$ cat src/rtl/mem_bus_ctrl_if.sv
// CPU-side, RAM-side and I/O-side signals of the memory-bus controller.
// The slave modport is the controller's view; master is the cpu/RAM/I/O side.
interface mem_bus_ctrl_if #(
    parameter int unsigned ADDR_W = 9,
    parameter int unsigned DATA_W = 16,
    parameter int unsigned RAM_AW = 8,
    parameter int unsigned NUM_IO = 2
);
    logic [1:0]               mem_cmd;
    logic [ADDR_W-1:0]        mem_addr;
    logic [DATA_W-1:0]        write_data;
    logic [DATA_W-1:0]        read_data;
    logic                     mem_ready;
    logic                     bus_err;
    logic [7:0]               err_count;
    logic [RAM_AW-1:0]        ram_addr;
    logic                     ram_write;
    logic [DATA_W-1:0]        ram_din;
    logic [DATA_W-1:0]        ram_dout;
    logic [NUM_IO-1:0]        io_wr_en;
    logic [DATA_W-1:0]        io_wr_data;
    logic [NUM_IO*DATA_W-1:0] io_rd_data;

    modport slave (
        input  mem_cmd, mem_addr, write_data, ram_dout, io_rd_data,
        output read_data, mem_ready, bus_err, err_count,
               ram_addr, ram_write, ram_din, io_wr_en, io_wr_data
    );

    modport master (
        output mem_cmd, mem_addr, write_data, ram_dout, io_rd_data,
        input  read_data, mem_ready, bus_err, err_count,
               ram_addr, ram_write, ram_din, io_wr_en, io_wr_data
    );
endinterface

$ cat src/rtl/mem_bus_ctrl.sv
// Memory-bus controller: decodes cpu accesses into RAM / I/O slots, flags
// unmapped or illegal accesses, and returns a registered read_data with mem_ready.
module mem_bus_ctrl #(
    parameter int unsigned ADDR_W = 9,
    parameter int unsigned DATA_W = 16,
    parameter int unsigned RAM_AW = 8,
    parameter int unsigned NUM_IO = 2,
    parameter int unsigned RD_LAT = 1
) (
    input logic           clk,
    input logic           reset,
    mem_bus_ctrl_if.slave bus
);
    localparam int unsigned IDX_W = ADDR_W - 1;

    typedef enum logic [1:0] {
        CMD_NONE  = 2'b00,
        CMD_READ  = 2'b01,
        CMD_WRITE = 2'b10,
        CMD_ILL   = 2'b11
    } cmd_t;

    typedef enum logic [1:0] {
        IDLE,
        RD_WAIT,
        DONE
    } state_t;

    state_t              state_q;
    logic [2:0]          cnt_q;
    logic [DATA_W-1:0]   read_data_q;
    logic                mem_ready_q;
    logic                bus_err_q;
    logic [7:0]          err_count_q;
    logic [RAM_AW-1:0]   ram_addr_q;
    logic                ram_write_q;
    logic [DATA_W-1:0]   ram_din_q;
    logic [NUM_IO-1:0]   io_wr_en_q;
    logic [DATA_W-1:0]   io_wr_data_q;

    logic                is_io_d;
    logic [IDX_W-1:0]    io_idx_d;
    logic                io_hit_d;
    logic                cmd_rd_d;
    logic                cmd_wr_d;
    logic                acc_err_d;
    logic [DATA_W-1:0]   io_sel_d;
    logic [NUM_IO-1:0]   io_onehot_d;

    always_comb begin
        is_io_d     = bus.mem_addr[ADDR_W-1];
        io_idx_d    = bus.mem_addr[ADDR_W-2:0];
        io_hit_d    = is_io_d && (io_idx_d < IDX_W'(NUM_IO));
        cmd_rd_d    = (bus.mem_cmd == CMD_READ);
        cmd_wr_d    = (bus.mem_cmd == CMD_WRITE);
        acc_err_d   = (bus.mem_cmd == CMD_ILL) || (is_io_d && !io_hit_d);
        io_sel_d    = '0;
        io_onehot_d = '0;
        for (int unsigned i = 0; i < NUM_IO; i++) begin
            if (io_idx_d == IDX_W'(i)) begin
                io_sel_d       = bus.io_rd_data[i*DATA_W +: DATA_W];
                io_onehot_d[i] = 1'b1;
            end
        end
    end

    // DONE holds for the mem_ready cycle so the still-held command is not re-accepted.
    always_ff @(posedge clk or negedge reset) begin
        if (!reset) begin
            state_q      <= IDLE;
            cnt_q        <= '0;
            read_data_q  <= '0;
            mem_ready_q  <= 1'b0;
            bus_err_q    <= 1'b0;
            err_count_q  <= '0;
            ram_addr_q   <= '0;
            ram_write_q  <= 1'b0;
            ram_din_q    <= '0;
            io_wr_en_q   <= '0;
            io_wr_data_q <= '0;
        end else begin
            mem_ready_q <= 1'b0;
            bus_err_q   <= 1'b0;
            ram_write_q <= 1'b0;
            io_wr_en_q  <= '0;
            case (state_q)
                IDLE: begin
                    if (bus.mem_cmd != CMD_NONE) begin
                        state_q <= DONE;
                        if (acc_err_d) begin
                            mem_ready_q <= 1'b1;
                            bus_err_q   <= 1'b1;
                            if (cmd_rd_d) read_data_q <= '0;
                            if (err_count_q != 8'hFF) err_count_q <= err_count_q + 8'd1;
                        end else if (is_io_d) begin
                            mem_ready_q <= 1'b1;
                            if (cmd_wr_d) begin
                                io_wr_en_q   <= io_onehot_d;
                                io_wr_data_q <= bus.write_data;
                            end else begin
                                read_data_q  <= io_sel_d;
                            end
                        end else begin
                            ram_addr_q <= bus.mem_addr[RAM_AW-1:0];
                            if (cmd_wr_d) begin
                                ram_write_q <= 1'b1;
                                ram_din_q   <= bus.write_data;
                                mem_ready_q <= 1'b1;
                            end else begin
                                state_q <= RD_WAIT;
                                cnt_q   <= 3'(RD_LAT);
                            end
                        end
                    end
                end
                RD_WAIT: begin
                    if (cnt_q == 3'd1) begin
                        read_data_q <= bus.ram_dout;
                        mem_ready_q <= 1'b1;
                        state_q     <= DONE;
                    end else begin
                        cnt_q <= cnt_q - 3'd1;
                    end
                end
                DONE:    state_q <= IDLE;
                default: state_q <= IDLE;
            endcase
        end
    end

    assign bus.read_data  = read_data_q;
    assign bus.mem_ready  = mem_ready_q;
    assign bus.bus_err    = bus_err_q;
    assign bus.err_count  = err_count_q;
    assign bus.ram_addr   = ram_addr_q;
    assign bus.ram_write  = ram_write_q;
    assign bus.ram_din    = ram_din_q;
    assign bus.io_wr_en   = io_wr_en_q;
    assign bus.io_wr_data = io_wr_data_q;
endmodule

$ cat src/flat_wrapper.sv
// flat-port wrapper written by rule: the top's interface ports become plain ports
module mem_bus_ctrl_flat 
#(
    parameter int unsigned ADDR_W = 9,
    parameter int unsigned DATA_W = 16,
    parameter int unsigned RAM_AW = 8,
    parameter int unsigned NUM_IO = 2,
    parameter int unsigned RD_LAT = 1
)
  (clk, reset, bus_mem_cmd, bus_mem_addr, bus_write_data, bus_ram_dout, bus_io_rd_data, bus_read_data, bus_mem_ready, bus_bus_err, bus_err_count, bus_ram_addr, bus_ram_write, bus_ram_din, bus_io_wr_en, bus_io_wr_data);
  mem_bus_ctrl_if #(.ADDR_W(ADDR_W), .DATA_W(DATA_W), .RAM_AW(RAM_AW), .NUM_IO(NUM_IO)) bus_i ();
  input logic clk;
  input logic reset;
  input wire logic [$bits(bus_i.mem_cmd)-1:0] bus_mem_cmd;
  input wire logic [$bits(bus_i.mem_addr)-1:0] bus_mem_addr;
  input wire logic [$bits(bus_i.write_data)-1:0] bus_write_data;
  input wire logic [$bits(bus_i.ram_dout)-1:0] bus_ram_dout;
  input wire logic [$bits(bus_i.io_rd_data)-1:0] bus_io_rd_data;
  output wire logic [$bits(bus_i.read_data)-1:0] bus_read_data;
  output wire logic [$bits(bus_i.mem_ready)-1:0] bus_mem_ready;
  output wire logic [$bits(bus_i.bus_err)-1:0] bus_bus_err;
  output wire logic [$bits(bus_i.err_count)-1:0] bus_err_count;
  output wire logic [$bits(bus_i.ram_addr)-1:0] bus_ram_addr;
  output wire logic [$bits(bus_i.ram_write)-1:0] bus_ram_write;
  output wire logic [$bits(bus_i.ram_din)-1:0] bus_ram_din;
  output wire logic [$bits(bus_i.io_wr_en)-1:0] bus_io_wr_en;
  output wire logic [$bits(bus_i.io_wr_data)-1:0] bus_io_wr_data;
  assign bus_i.mem_cmd = bus_mem_cmd;
  assign bus_i.mem_addr = bus_mem_addr;
  assign bus_i.write_data = bus_write_data;
  assign bus_i.ram_dout = bus_ram_dout;
  assign bus_i.io_rd_data = bus_io_rd_data;
  assign bus_read_data = bus_i.read_data;
  assign bus_mem_ready = bus_i.mem_ready;
  assign bus_bus_err = bus_i.bus_err;
  assign bus_err_count = bus_i.err_count;
  assign bus_ram_addr = bus_i.ram_addr;
  assign bus_ram_write = bus_i.ram_write;
  assign bus_ram_din = bus_i.ram_din;
  assign bus_io_wr_en = bus_i.io_wr_en;
  assign bus_io_wr_data = bus_i.io_wr_data;
  mem_bus_ctrl #(.ADDR_W(ADDR_W), .DATA_W(DATA_W), .RAM_AW(RAM_AW), .NUM_IO(NUM_IO), .RD_LAT(RD_LAT)) u_core (.clk(clk), .reset(reset), .bus(bus_i));
endmodule
$ cat config.mk
export PLATFORM = asap7
export DESIGN_NAME = mem_bus_ctrl_flat
export DESIGN_NICKNAME = d
export VERILOG_FILES = /design/src/rtl/mem_bus_ctrl_if.sv /design/src/rtl/mem_bus_ctrl.sv /design/src/flat_wrapper.sv
export SDC_FILE = /design/constraint.sdc
export NUM_CORES = 1
export LEC_CHECK = 0
export ABC_AREA = 0
export ABC_CLOCK_PERIOD_IN_PS = 410
export BUFFER_PORTS_ARGS = -buffer_cell BUFx2_ASAP7_75t_R
export CAP_MARGIN = 10
export CORE_MARGIN = 1
export CORE_UTILIZATION = 52
export CORNER = TC
export CTS_CLUSTER_DIAMETER = 25
export DETAILED_ROUTE_END_ITERATION = 6
export GPL_TIMING_DRIVEN = 0
export PLACE_DENSITY = 0.81
export SKIP_LAST_GASP = 1
export SYNTH_ARGS = -nofsm -noshare
export SYNTH_HDL_FRONTEND = slang
export SYNTH_SLANG_ARGS = --single-unit
$ cat constraint.sdc
# times in ps, capacitances in fF
create_clock -name clk -period 410 [get_ports clk]
set_input_delay 82 -clock clk [delete_from_list [all_inputs] [get_ports clk]]
set_output_delay 82 -clock clk [all_outputs]
set_load 2 [all_outputs]
==> impl_results.md, run 1 <==
* Post-synth top area cell: DFFASRHQNx1
* Synthesized flop and latch total at 74
* WHS Path Cells at 2
* Unrepaired setup endpoints after global routing: no
* Clock Skews at 6.21 ps
* CTS tree: done
* Total grt overflow at 0
* Core Area at 108 µm²
* Die Y at 12.6 µm
* Max transition margin at 0.588
* # setup viols final at 0
* Yosys cell types at 31
* Clock sink total at 74
* Critical path startpoint category: register
* Nets at 710
* Synth area leaders: DFFASRHQNx1 48%, AO21x1 6.2%, NOR2x1 6.2%
* FF-to-FF setup slack at 83 ps
* CTS Root Cell: BUFx2
* Mapped Avg Cell Area at 0.143 µm²
* Vias/cell at 6.22
* Worst hold path class: in2reg
* Status: finished, final reports clean
* Crit path DAT at 371 ps
* Seq/Total Area, Yosys at 0.484
* Die extent in x at 12.6 µm
* Design Power at 656 µW
* CP endpoint kind: register
* Vias in the first global route at 4317
* M4 wire len at 183 µm
* First-pass GRT wire length at 2010 µm
* Clk slew on worst S/H paths at 40 ps
* Most frequent cells in the layout: 165 x BUFx2, 79 x INVx1, 74 x DFFASRHQNx1, 74 x TIEHIx1
* PortBufs at 142
* Mapped Cells at 405
* Final period util at 0.798
* Setup repair bufs after CTS at 0
* Post-CTS resize count at 0
* Hold path startpoint: bus_write_data[6]
* Initial core utilization at 0.537
* Die area at 158 µm²
* Fraction of layout cells with a size suffix above 1 at 0.400
* R2R depth at 7
* Leakage power at 53.8 nW
* Yosys top cell area share at 0.484
* DP Wirelength at 1000 µm
* Pins Over Slew Limit at 0
* CP Class: reg2reg
* CP Max Fanout at 10
* Skew-Pair Late Insertion Delay at 64 ps
* Top achievable clock speed at 3060 MHz
* # fillers at 575
* TNS Setup at 0 ps
* Largest net degree at the start of global routing at 75
* Worst Hold End: u_core.bus.io_wr_data[6]
* Final Hold Vio Count at 0
* Yosys warning total at 1
* Row count at 38
* H-tree depth at 3
* Hold buffer count at cts at 0
* Wirelength, routed at 1260 µm
* GP Congestion at 0.534
* Routed M2 length at 431 µm
* Area Growth Syn to Fin at 30.7%
* Count of maximum capacitance violations at 0
* Post-route ant nets at 0
* M3 wire length at 596 µm
* Number of DRC markers in iteration 0 at 83
* Worst-Margin Slew at 132 ps
* VDD IR-drop max at 4.83 mV
* Most common cell after layout, fill and taps aside: BUFx2
* Total number of vias at 4432
* Cts bufs inserted at 9
* Antenna diodes at 0
* WP data required at 453 ps
* Drt pass-1 iters at 4
* PD cells at 8660 nW/µm²
* DRC at 0
* Total Routing Usage GR at 0.0959
* Reg2reg end: u_core.bus.read_data[2]
* Clk buf depth at 2
* Routed WL per cell at 1.76 µm
* IO Count at 146
* RR Startpoint: u_core.state_q[0]
* Post-layout min period at 327 ps
* Synth Cell Area at 58.0 µm²
[metrics by stage]
step / area, µm² / instances / utilization / hold WS [ps] / setup slack (ps)
after global placement: 73.7 / 696 / 0.682 / 56.9 / 59.0
after detailed placement: 73.7 / 696 / 0.682 / 56.8 / 56.6
after floorplan: 61.2 / 478 / - / 55.0 / 90.4
final: 75.8 / 713 / 0.701 / 30.6 / 82.8
after CTS: 75.2 / 711 / 0.696 / 30.2 / 84.0
after global routing: 75.8 / 713 / 0.701 / 26.0 / 73.1
[state kept, by name, indices dropped and copies added, names as in the netlist, 2 cells and up]
signal / count
u_core.cnt_q: 3
u_core.state_q: 2
u_core.bus.read_data: 16
u_core.bus.err_count: 8
u_core.bus.io_wr_en: 2
u_core.bus.io_wr_data: 16
u_core.bus.ram_din: 16
u_core.bus.ram_addr: 8
[worst max path at each step]
stage | startpoint | to | slack, ps
finish | u_core.state_q[0] | u_core.bus.read_data[2] | 83
global route | u_core.state_q[0] | u_core.bus.read_data[2] | 73
CTS | u_core.state_q[0] | u_core.bus.read_data[2] | 84
detailed placement | bus_mem_addr[1] | u_core.bus.read_data[7] | 57
global placement | bus_mem_addr[1] | u_core.bus.read_data[4] | 59
floorplan | bus_mem_addr[1] | u_core.bus.read_data[10] | 90
[synth_stat cells]
master       count
AND2x2          36
AND2x4           1
AND3x1          10
AND4x1           6
AO21x1          41
AO31x2           1
AO32x1           1
AOI211x1        16
AOI21x1          3
AOI22x1         17
BUFx12f          1
BUFx2           14
BUFx3            5
BUFx4f           1
BUFx6f           3
DFFASRHQNx1     74
INVx1           79
MAJx2            2
NAND2x1          3
NOR2x1          41
NOR3x1           1
OA211x2         19
OA21x2           5
OAI21x1          3
OR2x2            1
OR3x1            7
OR4x1            5
OR5x1            1
TIEHIx1          1
XNOR2x2          6
XOR2x2           1
[area by class of cell]
| cell class | instances | area [µm²] | area share |
|---|---|---|---|
| sequential | 74 | 28.1 | 0.370 |
| multi-input combinational | 227 | 24.1 | 0.319 |
| timing repair buffer | 144 | 10.9 | 0.144 |
| inverter | 79 | 3.46 | 0.0456 |
| tie | 74 | 3.24 | 0.0427 |
| buffer | 24 | 2.27 | 0.0300 |
| tap | 76 | 2.22 | 0.0293 |
| clock buffer | 12 | 1.21 | 0.0160 |
| clock inverter | 3 | 0.262 | 0.00346 |
[power by group]
group	internal (mW)	switching [mW]	total, mW
clock network	0.0521	0.0738	0.126
registers	0.250	0.0387	0.288
logic	0.122	0.120	0.242
total	0.423	0.232	0.656
[cell families after synthesis]
logic type | count (synthesis) | synth area share
AOI/OAI and AO/OA | 106 | 0.218
other | 1 | 0.000755
DFF | 74 | 0.484
buffers and inverters | 103 | 0.0988
adders and majority gates | 2 | 0.00453
and+or+nand+nor | 112 | 0.175
xor gates and xnor gates | 7 | 0.0194
[critical path, cell delays in order (launching register included)]
cell and delay [ps]:
DFFASRHQNx1 81, INVx1 36, AND2x2 47, AOI21x1 37, OR3x1 40, BUFx6f 25
BUFx12f 23, AOI22x1 15
[metal layers]
| layer | up-vias | global-route usage | part of all wire |
|---|---|---|---|
| M1 | 1701 | - | - |
| M2 | 2345 | 0.206 | 0.34 |
| M3 | 322 | 0.184 | 0.47 |
| M4 | 64 | 0.0557 | 0.15 |
| M5 | 0 | 0.0280 | 0.036 |
| M6 | 0 | 0 | 0 |
| M7 | - | 0 | 0 |
Power figures use the tool's default switching activity.
==> run 2: changes to the inputs <==
--- a/config.mk
+++ b/config.mk
@@ -6,7 +6,7 @@
 export NUM_CORES = 1
 export LEC_CHECK = 0
 export ABC_AREA = 0
-export ABC_CLOCK_PERIOD_IN_PS = 410
+export ABC_CLOCK_PERIOD_IN_PS = 304
 export BUFFER_PORTS_ARGS = -buffer_cell BUFx2_ASAP7_75t_R
 export CAP_MARGIN = 10
 export CORE_MARGIN = 1
==> constraint.sdc (replaced) <==
# times in ps, capacitances in fF
create_clock -name clk -period 304 [get_ports clk]
set_input_delay 60.8 -clock clk [delete_from_list [all_inputs] [get_ports clk]]
set_output_delay 60.8 -clock clk [all_outputs]
set_load 2 [all_outputs]
==> run 2 against run 1 <==
Net effect:
- highest routed layer unchanged
- clock power up 35%
- core utilization up 0.76 points
- non-clock buffer count up 8
- routed wire length up 0.88%
- worst hold slack worse by 21 ps
- clock skew up 0.18 ps
- combinational power up 37%
- global-route usage up 0.074 points
- die area unchanged
- clock-buffer cell count unchanged
- first-iteration DRC count up 11%
==> impl_results.md, run 2 (synthesized netlist as in run 1, its figures left out) <==
* Final Hold Vio Count at 0 (unchanged)
* Most common cell after layout, fill and taps aside: BUFx2
* DP Wirelength at 1000 µm (unchanged)
* Crit path DAT at 338 ps (-32 ps)
* PortBufs at 142 (unchanged)
* Worst-Margin Slew at 132 ps (-0.181 ps)
* WP data required at 347 ps (-106 ps)
* Sw frac at 0.354 (-0.000540)
* Seq pwr share at 0.437 (-0.003)
* CP max stage delay at 78 ps (-3 ps)
* CTS Root Cell: BUFx2
* Total Routing Usage GR at 0.0966 (+0.000739)
* CP Buf/Inv Count at 3 (unchanged)
* Most frequent cells in the layout: 165 x BUFx2, 79 x INVx1, 74 x DFFASRHQNx1, 74 x TIEHIx1, 41 x AO21x1
* First-pass GRT wire length at 2030 µm (+0.70%)
* Die Y at 12.6 µm (unchanged)
* DRC at 0 (unchanged)
* Clock Skews at 6.39 ps (+0.184 ps)
* Post-route ant nets at 0 (unchanged)
* Area Growth Syn to Fin at 32.1%
* Critical path startpoint category: register
* Int Pwr at 575 µW (+36%)
* Wirelength, routed at 1270 µm (+0.88%)
* Nets at 718 (+1.1%)
* Routed WL per cell at 1.76 µm (-0.24%)
* Core Util, Final at 0.709 (+0.00756)
* IO Count at 146 (unchanged)
* Final period util at 0.971 (+0.173)
* Post-layout min period at 295 ps (-31.9 ps)
* CP Max Fanout at 10 (unchanged)
* PD cells at 11600 nW/µm² (+34%)
* Die extent in x at 12.6 µm (unchanged)
* Initial core utilization at 0.537 (unchanged)
* Power share of the combinational group at 0.372 (+0.003)
* Area of the multi-input gates at 24.2 µm² (+0.24%)
* Storage element area at 28.1 µm² (unchanged)
* Clk buf depth at 2 (unchanged)
* Clk slew on worst S/H paths at 36 ps (-4 ps)
* Vias in the first global route at 4351 (+0.79%)
* Cts bufs inserted at 9 (unchanged)
* Drt pass-1 iters at 3 (-1)
* GP Congestion at 0.534 (unchanged)
* CP Class: reg2reg
* Critical path's top delay family: simple AND/OR/NAND/NOR gates
* Vias/cell at 6.20 (-0.28%)
* Unrepaired setup endpoints after global routing: no
* Clock Power Share at 0.191 (about the same)
* Status: finished, final reports clean
* Antenna diodes at 0 (unchanged)
* CTS tree: done
* Count of maximum capacitance violations at 0 (unchanged)
* CP cell instances: INVx1 -> AND2x2 -> AOI21x1 -> OR3x1 -> BUFx6f -> BUFx12f -> AOI22x1
* H-tree depth at 3 (unchanged)
* Total grt overflow at 0 (unchanged)
* Skew-Pair Late Insertion Delay at 64 ps (about the same)
* # setup viols final at 0 (unchanged)
* Leakage power at 55.1 nW (+2.6%)
* Sw power at 315 µW (+35%)
* Total number of vias at 4469 (+0.83%)
* FF-to-FF setup slack at 9 ps (-74 ps)
* Hold buffer count at cts at 0 (unchanged)
* Max transition margin at 0.588 (about the same)
* Design Power at 890 µW (+36%)
* Worst hold path class: in2async
* Number of DRC markers in iteration 0 at 92 (+11%)
* Die area at 158 µm² (unchanged)
* Largest net degree at the start of global routing at 75 (unchanged)
* Fraction of layout cells with a size suffix above 1 at 0.409 (+0.00899)
* CP endpoint kind: register
* VDD IR-drop max at 6.57 mV (+36%)
* Row count at 38 (unchanged)
* Hold_ws at 10.0 ps (-20.6 ps)
* Core Area at 108 µm² (unchanged)
* Top achievable clock speed at 3390 MHz (+11%)
* Pins Over Slew Limit at 0 (unchanged)
* Clock sink total at 74 (unchanged)
* CP max stage cell: DFFASRHQNx1
* # fillers at 570 (-0.87%)
-- run 2: cell types whose count changed in the layout (fill, tap and decap cells not counted) --
cell | before | now
BUFx3 | 5 | 12
NOR2x1 | 41 | 40
BUFx6f | 3 | 4
NOR2x2 | 0 | 1
-- run 2: power by group through the flow --
stage | sequential (mW) | combinational [mW] | clock [mW]
after floorplan | 0.391 | 0.214 | 0
after global placement | 0.397 | 0.321 | 0
after detailed placement | 0.398 | 0.325 | 0
after CTS | 0.389 | 0.331 | 0.171
after global routing | 0.393 | 0.349 | 0.180
final | 0.389 | 0.331 | 0.170
-- run 2: worst paths after layout --
check                                   startpoint                  endpoint  depth (start not counted)
max in group asynchronous                    reset   u_core.bus.read_data[2]                          3
max                              u_core.state_q[0]   u_core.bus.read_data[9]                          7
min                                          reset   u_core.bus.err_count[2]                          1
max reg2reg                      u_core.state_q[0]   u_core.bus.read_data[9]                          7
min reg2reg                u_core.bus.read_data[5]   u_core.bus.read_data[5]                          1
min in group clk                 bus_write_data[6]  u_core.bus.io_wr_data[6]                          2
-- run 2: area by class of cell --
cell class / instances / share of cell area
plain buffers: 23 / 0.0278
flip-flops and latches: 74 / 0.366
inverters: 79 / 0.0451
well taps: 76 / 0.0289
tie cells: 74 / 0.0423
repair buffers: 153 / 0.154
clock inverters: 3 / 0.00343
multi-input cells: 227 / 0.316
clock buffers: 12 / 0.0158
-- run 2: worst register-to-register path, stage delays in order, from the launching register on --
cell and delay (ps):
DFFASRHQNx1 78, INVx1 35, AND2x2 46, AOI21x1 24, OR3x1 35, BUFx6f 20, BUFx12f 20, AOI22x1 17
-- run 2: per-layer routing --
layer	wire, µm	global-route usage	vias to the layer above	share of wire
M7	0	0	-	0
M6	0	0	0	0
M4	183	0.0557	59	0.14
M5	44	0.0280	0	0.035
M2	430	0.207	2371	0.34
M1	-	-	1717	-
M3	611	0.187	322	0.48
-- run 2: through the flow --
stage | std cells | TNS, ps | setup WS (ps) | cell area [µm²]
floorplan | 478 | 0 | 1.07 | 61.2
detailed placement | 696 | -387 | -28.2 | 73.7
CTS | 717 | 0 | 5.07 | 75.8
finish | 721 | 0 | 8.76 | 76.6
global placement | 696 | -282 | -25.8 | 73.7
global route | 721 | 0 | 0.896 | 76.6
-- run 2: what timing repair did --
| item | CTS | global route |
|---|---|---|
| hold endpoints to repair | 0 | 0 |
| setup buffers | 6 | 3 |
| gates cloned | 0 | 0 |
| pin swaps | 2 | 2 |
| gates resized for setup | 0 | 1 |
| setup endpoints to repair | 11 | 15 |
==> run 3: changes to the inputs <==
--- a/config.mk
+++ b/config.mk
@@ -15,7 +15,7 @@
 export CTS_CLUSTER_DIAMETER = 25
 export DETAILED_ROUTE_END_ITERATION = 6
 export GPL_TIMING_DRIVEN = 0
-export PLACE_DENSITY = 0.81
+export PLACE_DENSITY_LB_ADDON = 0.3
 export SKIP_LAST_GASP = 1
 export SYNTH_ARGS = -nofsm -noshare
 export SYNTH_HDL_FRONTEND = slang
==> run 3 against run 2 <==
Net effect:
- via count fell by 2.9%
- worst hold slack improved by 0.27 ps
- design area barely moved
- flip-flop and latch count did not move
- core utilization fell by 0.067 points
- combinational power barely moved
- final cell count fell by 0.14%
- register-to-register slack improved by 3 ps
- clock power barely moved
- critical path type unchanged
- largest cell class unchanged
- sequential share of layout area barely moved
- die area did not move
==> impl_results.md, run 3 (synthesized netlist as in run 1, its figures left out) <==
* Leakage power at 54.9 nW (-0.52%)
* Antenna diodes at 0 (unchanged)
* WP data required at 347 ps (about the same)
* Final period util at 0.960 (-0.0107)
* Die Y at 12.6 µm (unchanged)
* CP endpoint kind: register
* PortBufs at 142 (unchanged)
* Routed M2 length at 422 µm (-1.9%)
* Max transition margin at 0.806 (+0.218)
* Post-route ant nets at 0 (unchanged)
* CTS tree: done
* Critical path startpoint category: register
* GP Congestion at 0.535 (+0.11%)
* Most frequent cells in the layout: 169 x BUFx2, 79 x INVx1, 74 x DFFASRHQNx1, 74 x TIEHIx1, 41 x AO21x1
* IO Count at 146 (unchanged)
* Die extent in x at 12.6 µm (unchanged)
* Drt pass-1 iters at 4 (+1)
* Wirelength, routed at 1200 µm (-5.7%)
* CTS Root Cell: BUFx2
* Hold_ws at 10.3 ps (+0.274 ps)
* Reg2reg end: u_core.bus.read_data[6]
* R2R depth at 7 (unchanged)
* CP Class: reg2reg
* Fraction of layout cells with a size suffix above 1 at 0.408 (-0.000917)
* DRC at 0 (unchanged)
* First-pass GRT wire length at 1960 µm (-3.4%)
* Most common cell after layout, fill and taps aside: BUFx2
* Total Routing Usage GR at 0.0933 (-0.00331)
* Core Util, Final at 0.708 (about the same)
* H-tree depth at 3 (unchanged)
* PD cells at 11600 nW/µm² (-0.20%)
* Pins Over Slew Limit at 0 (unchanged)
* FF-to-FF setup slack at 12 ps (+3 ps)
* M3 wire length at 559 µm (-8.5%)
* VDD IR-drop max at 6.17 mV (-6.1%)
* Row count at 38 (unchanged)
* Vias in the first global route at 4271 (-1.8%)
* Clock sink total at 74 (unchanged)
* Design Power at 887 µW (-0.30%)
* Core Area at 108 µm² (unchanged)
* CP Max Fanout at 10 (unchanged)
* Number of DRC markers in iteration 0 at 83 (-9.8%)
* DP Wirelength at 953 µm (-4.9%)
* Clk buf depth at 2 (unchanged)
* Crit path DAT at 335 ps (-3 ps)
* RR Startpoint: u_core.state_q[0]
* M4 wire len at 160 µm (-13%)
* Nets at 716 (-0.28%)
* Area Growth Syn to Fin at 32.0% (about the same)
* Unrepaired setup endpoints after global routing: no
* Count of maximum capacitance violations at 0 (unchanged)
* Routed WL per cell at 1.66 µm (-5.5%)
* DP Cell Count at 696 (unchanged)
* Total grt overflow at 0 (unchanged)
* Final Hold Vio Count at 0 (unchanged)
* Skew-Pair Late Insertion Delay at 65 ps (about the same)
* Worst hold path class: in2async
* Total number of vias at 4338 (-2.9%)
* Vias/cell at 6.03 (-2.8%)
* # fillers at 569 (-0.18%)
* # setup viols final at 0 (unchanged)
* Top achievable clock speed at 3420 MHz (+1.1%)
* DR top layer: M5
* Die area at 158 µm² (unchanged)
* Status: finished, final reports clean
* Cts bufs inserted at 9 (unchanged)
* Initial core utilization at 0.537 (unchanged)
* Clock Skews at 6.83 ps (+0.439 ps)
* Post-layout min period at 292 ps (-3.27 ps)
* Clk slew on worst S/H paths at 33 ps (-3 ps)
* Worst-Margin Slew at 62.1 ps (-69.7 ps)
* Largest net degree at the start of global routing at 75 (unchanged)
* Final std cells w/o fill at 720 (-0.14%)
[run 3: how the worst max path moves through the flow]
stage | slack (ps) | end | from | depth (start not counted)
after detailed placement | -27 | u_core.bus.read_data[5] | bus_mem_addr[1] | 8
after global routing | 3 | u_core.bus.read_data[9] | u_core.state_q[0] | 7
after CTS | 3 | u_core.bus.read_data[6] | u_core.state_q[1] | 8
after floorplan | 1 | u_core.bus.read_data[10] | u_core.state_q[0] | 7
final | 12 | u_core.bus.read_data[6] | u_core.state_q[0] | 7
after global placement | -26 | u_core.bus.read_data[8] | bus_mem_addr[1] | 8
[run 3: layer usage]
layer	GRT usage	up-vias
M7	0	-
M2	0.199	2245
M6	0	0
M1	-	1714
M4	0.0525	66
M5	0.0379	0
M3	0.174	313
[run 3: through the flow]
| stage | setup slack [ps] | TNS, ps | cell area (µm²) |
|---|---|---|---|
| after detailed placement | -26.5 | -336 | 73.7 |
| after CTS | 3.16 | 0 | 75.7 |
| final | 12.0 | 0 | 76.5 |
| after global placement | -25.5 | -297 | 73.7 |
| after global routing | 2.55 | 0 | 76.5 |
| after floorplan | 1.07 | 0 | 61.2 |
[run 3: report_power, final]
part / switching, mW / internal (mW) / total, mW
clock network: 0.0933 / 0.0760 / 0.169
registers: 0.0527 / 0.337 / 0.389
logic: 0.161 / 0.168 / 0.328
[run 3: layout make-up]
cell class	count	area, µm²	area share
repair buffers	151	11.7	0.153
tie cells	74	3.24	0.0423
flip-flops and latches	74	28.1	0.367
plain buffers	23	2.13	0.0278
clock buffers	15	1.43	0.0187
clock inverters	1	0.0729	0.000953
multi-input cells	227	24.2	0.316
well taps	76	2.22	0.0290
inverters	79	3.46	0.0452
[run 3: worst max-delay path, cell delays in order, from the launching register on]
cell	delay, ps
DFFASRHQNx1	75
INVx1	33
AND2x2	46
AOI21x1	24
OR3x1	35
BUFx6f	20
BUFx12f	20
AOI22x1	15
[run 3: what timing repair did]
| item | 4_1_cts | 5_1_grt |
|---|---|---|
| setup buffers | 5 | 1 |
| hold buffers | 0 | 1 |
| setup endpoints to repair | 11 | 12 |
| endpoints found under the hold margin | 0 | 12 |
| gates resized for setup | 0 | 1 |
| pin swaps | 2 | 2 |
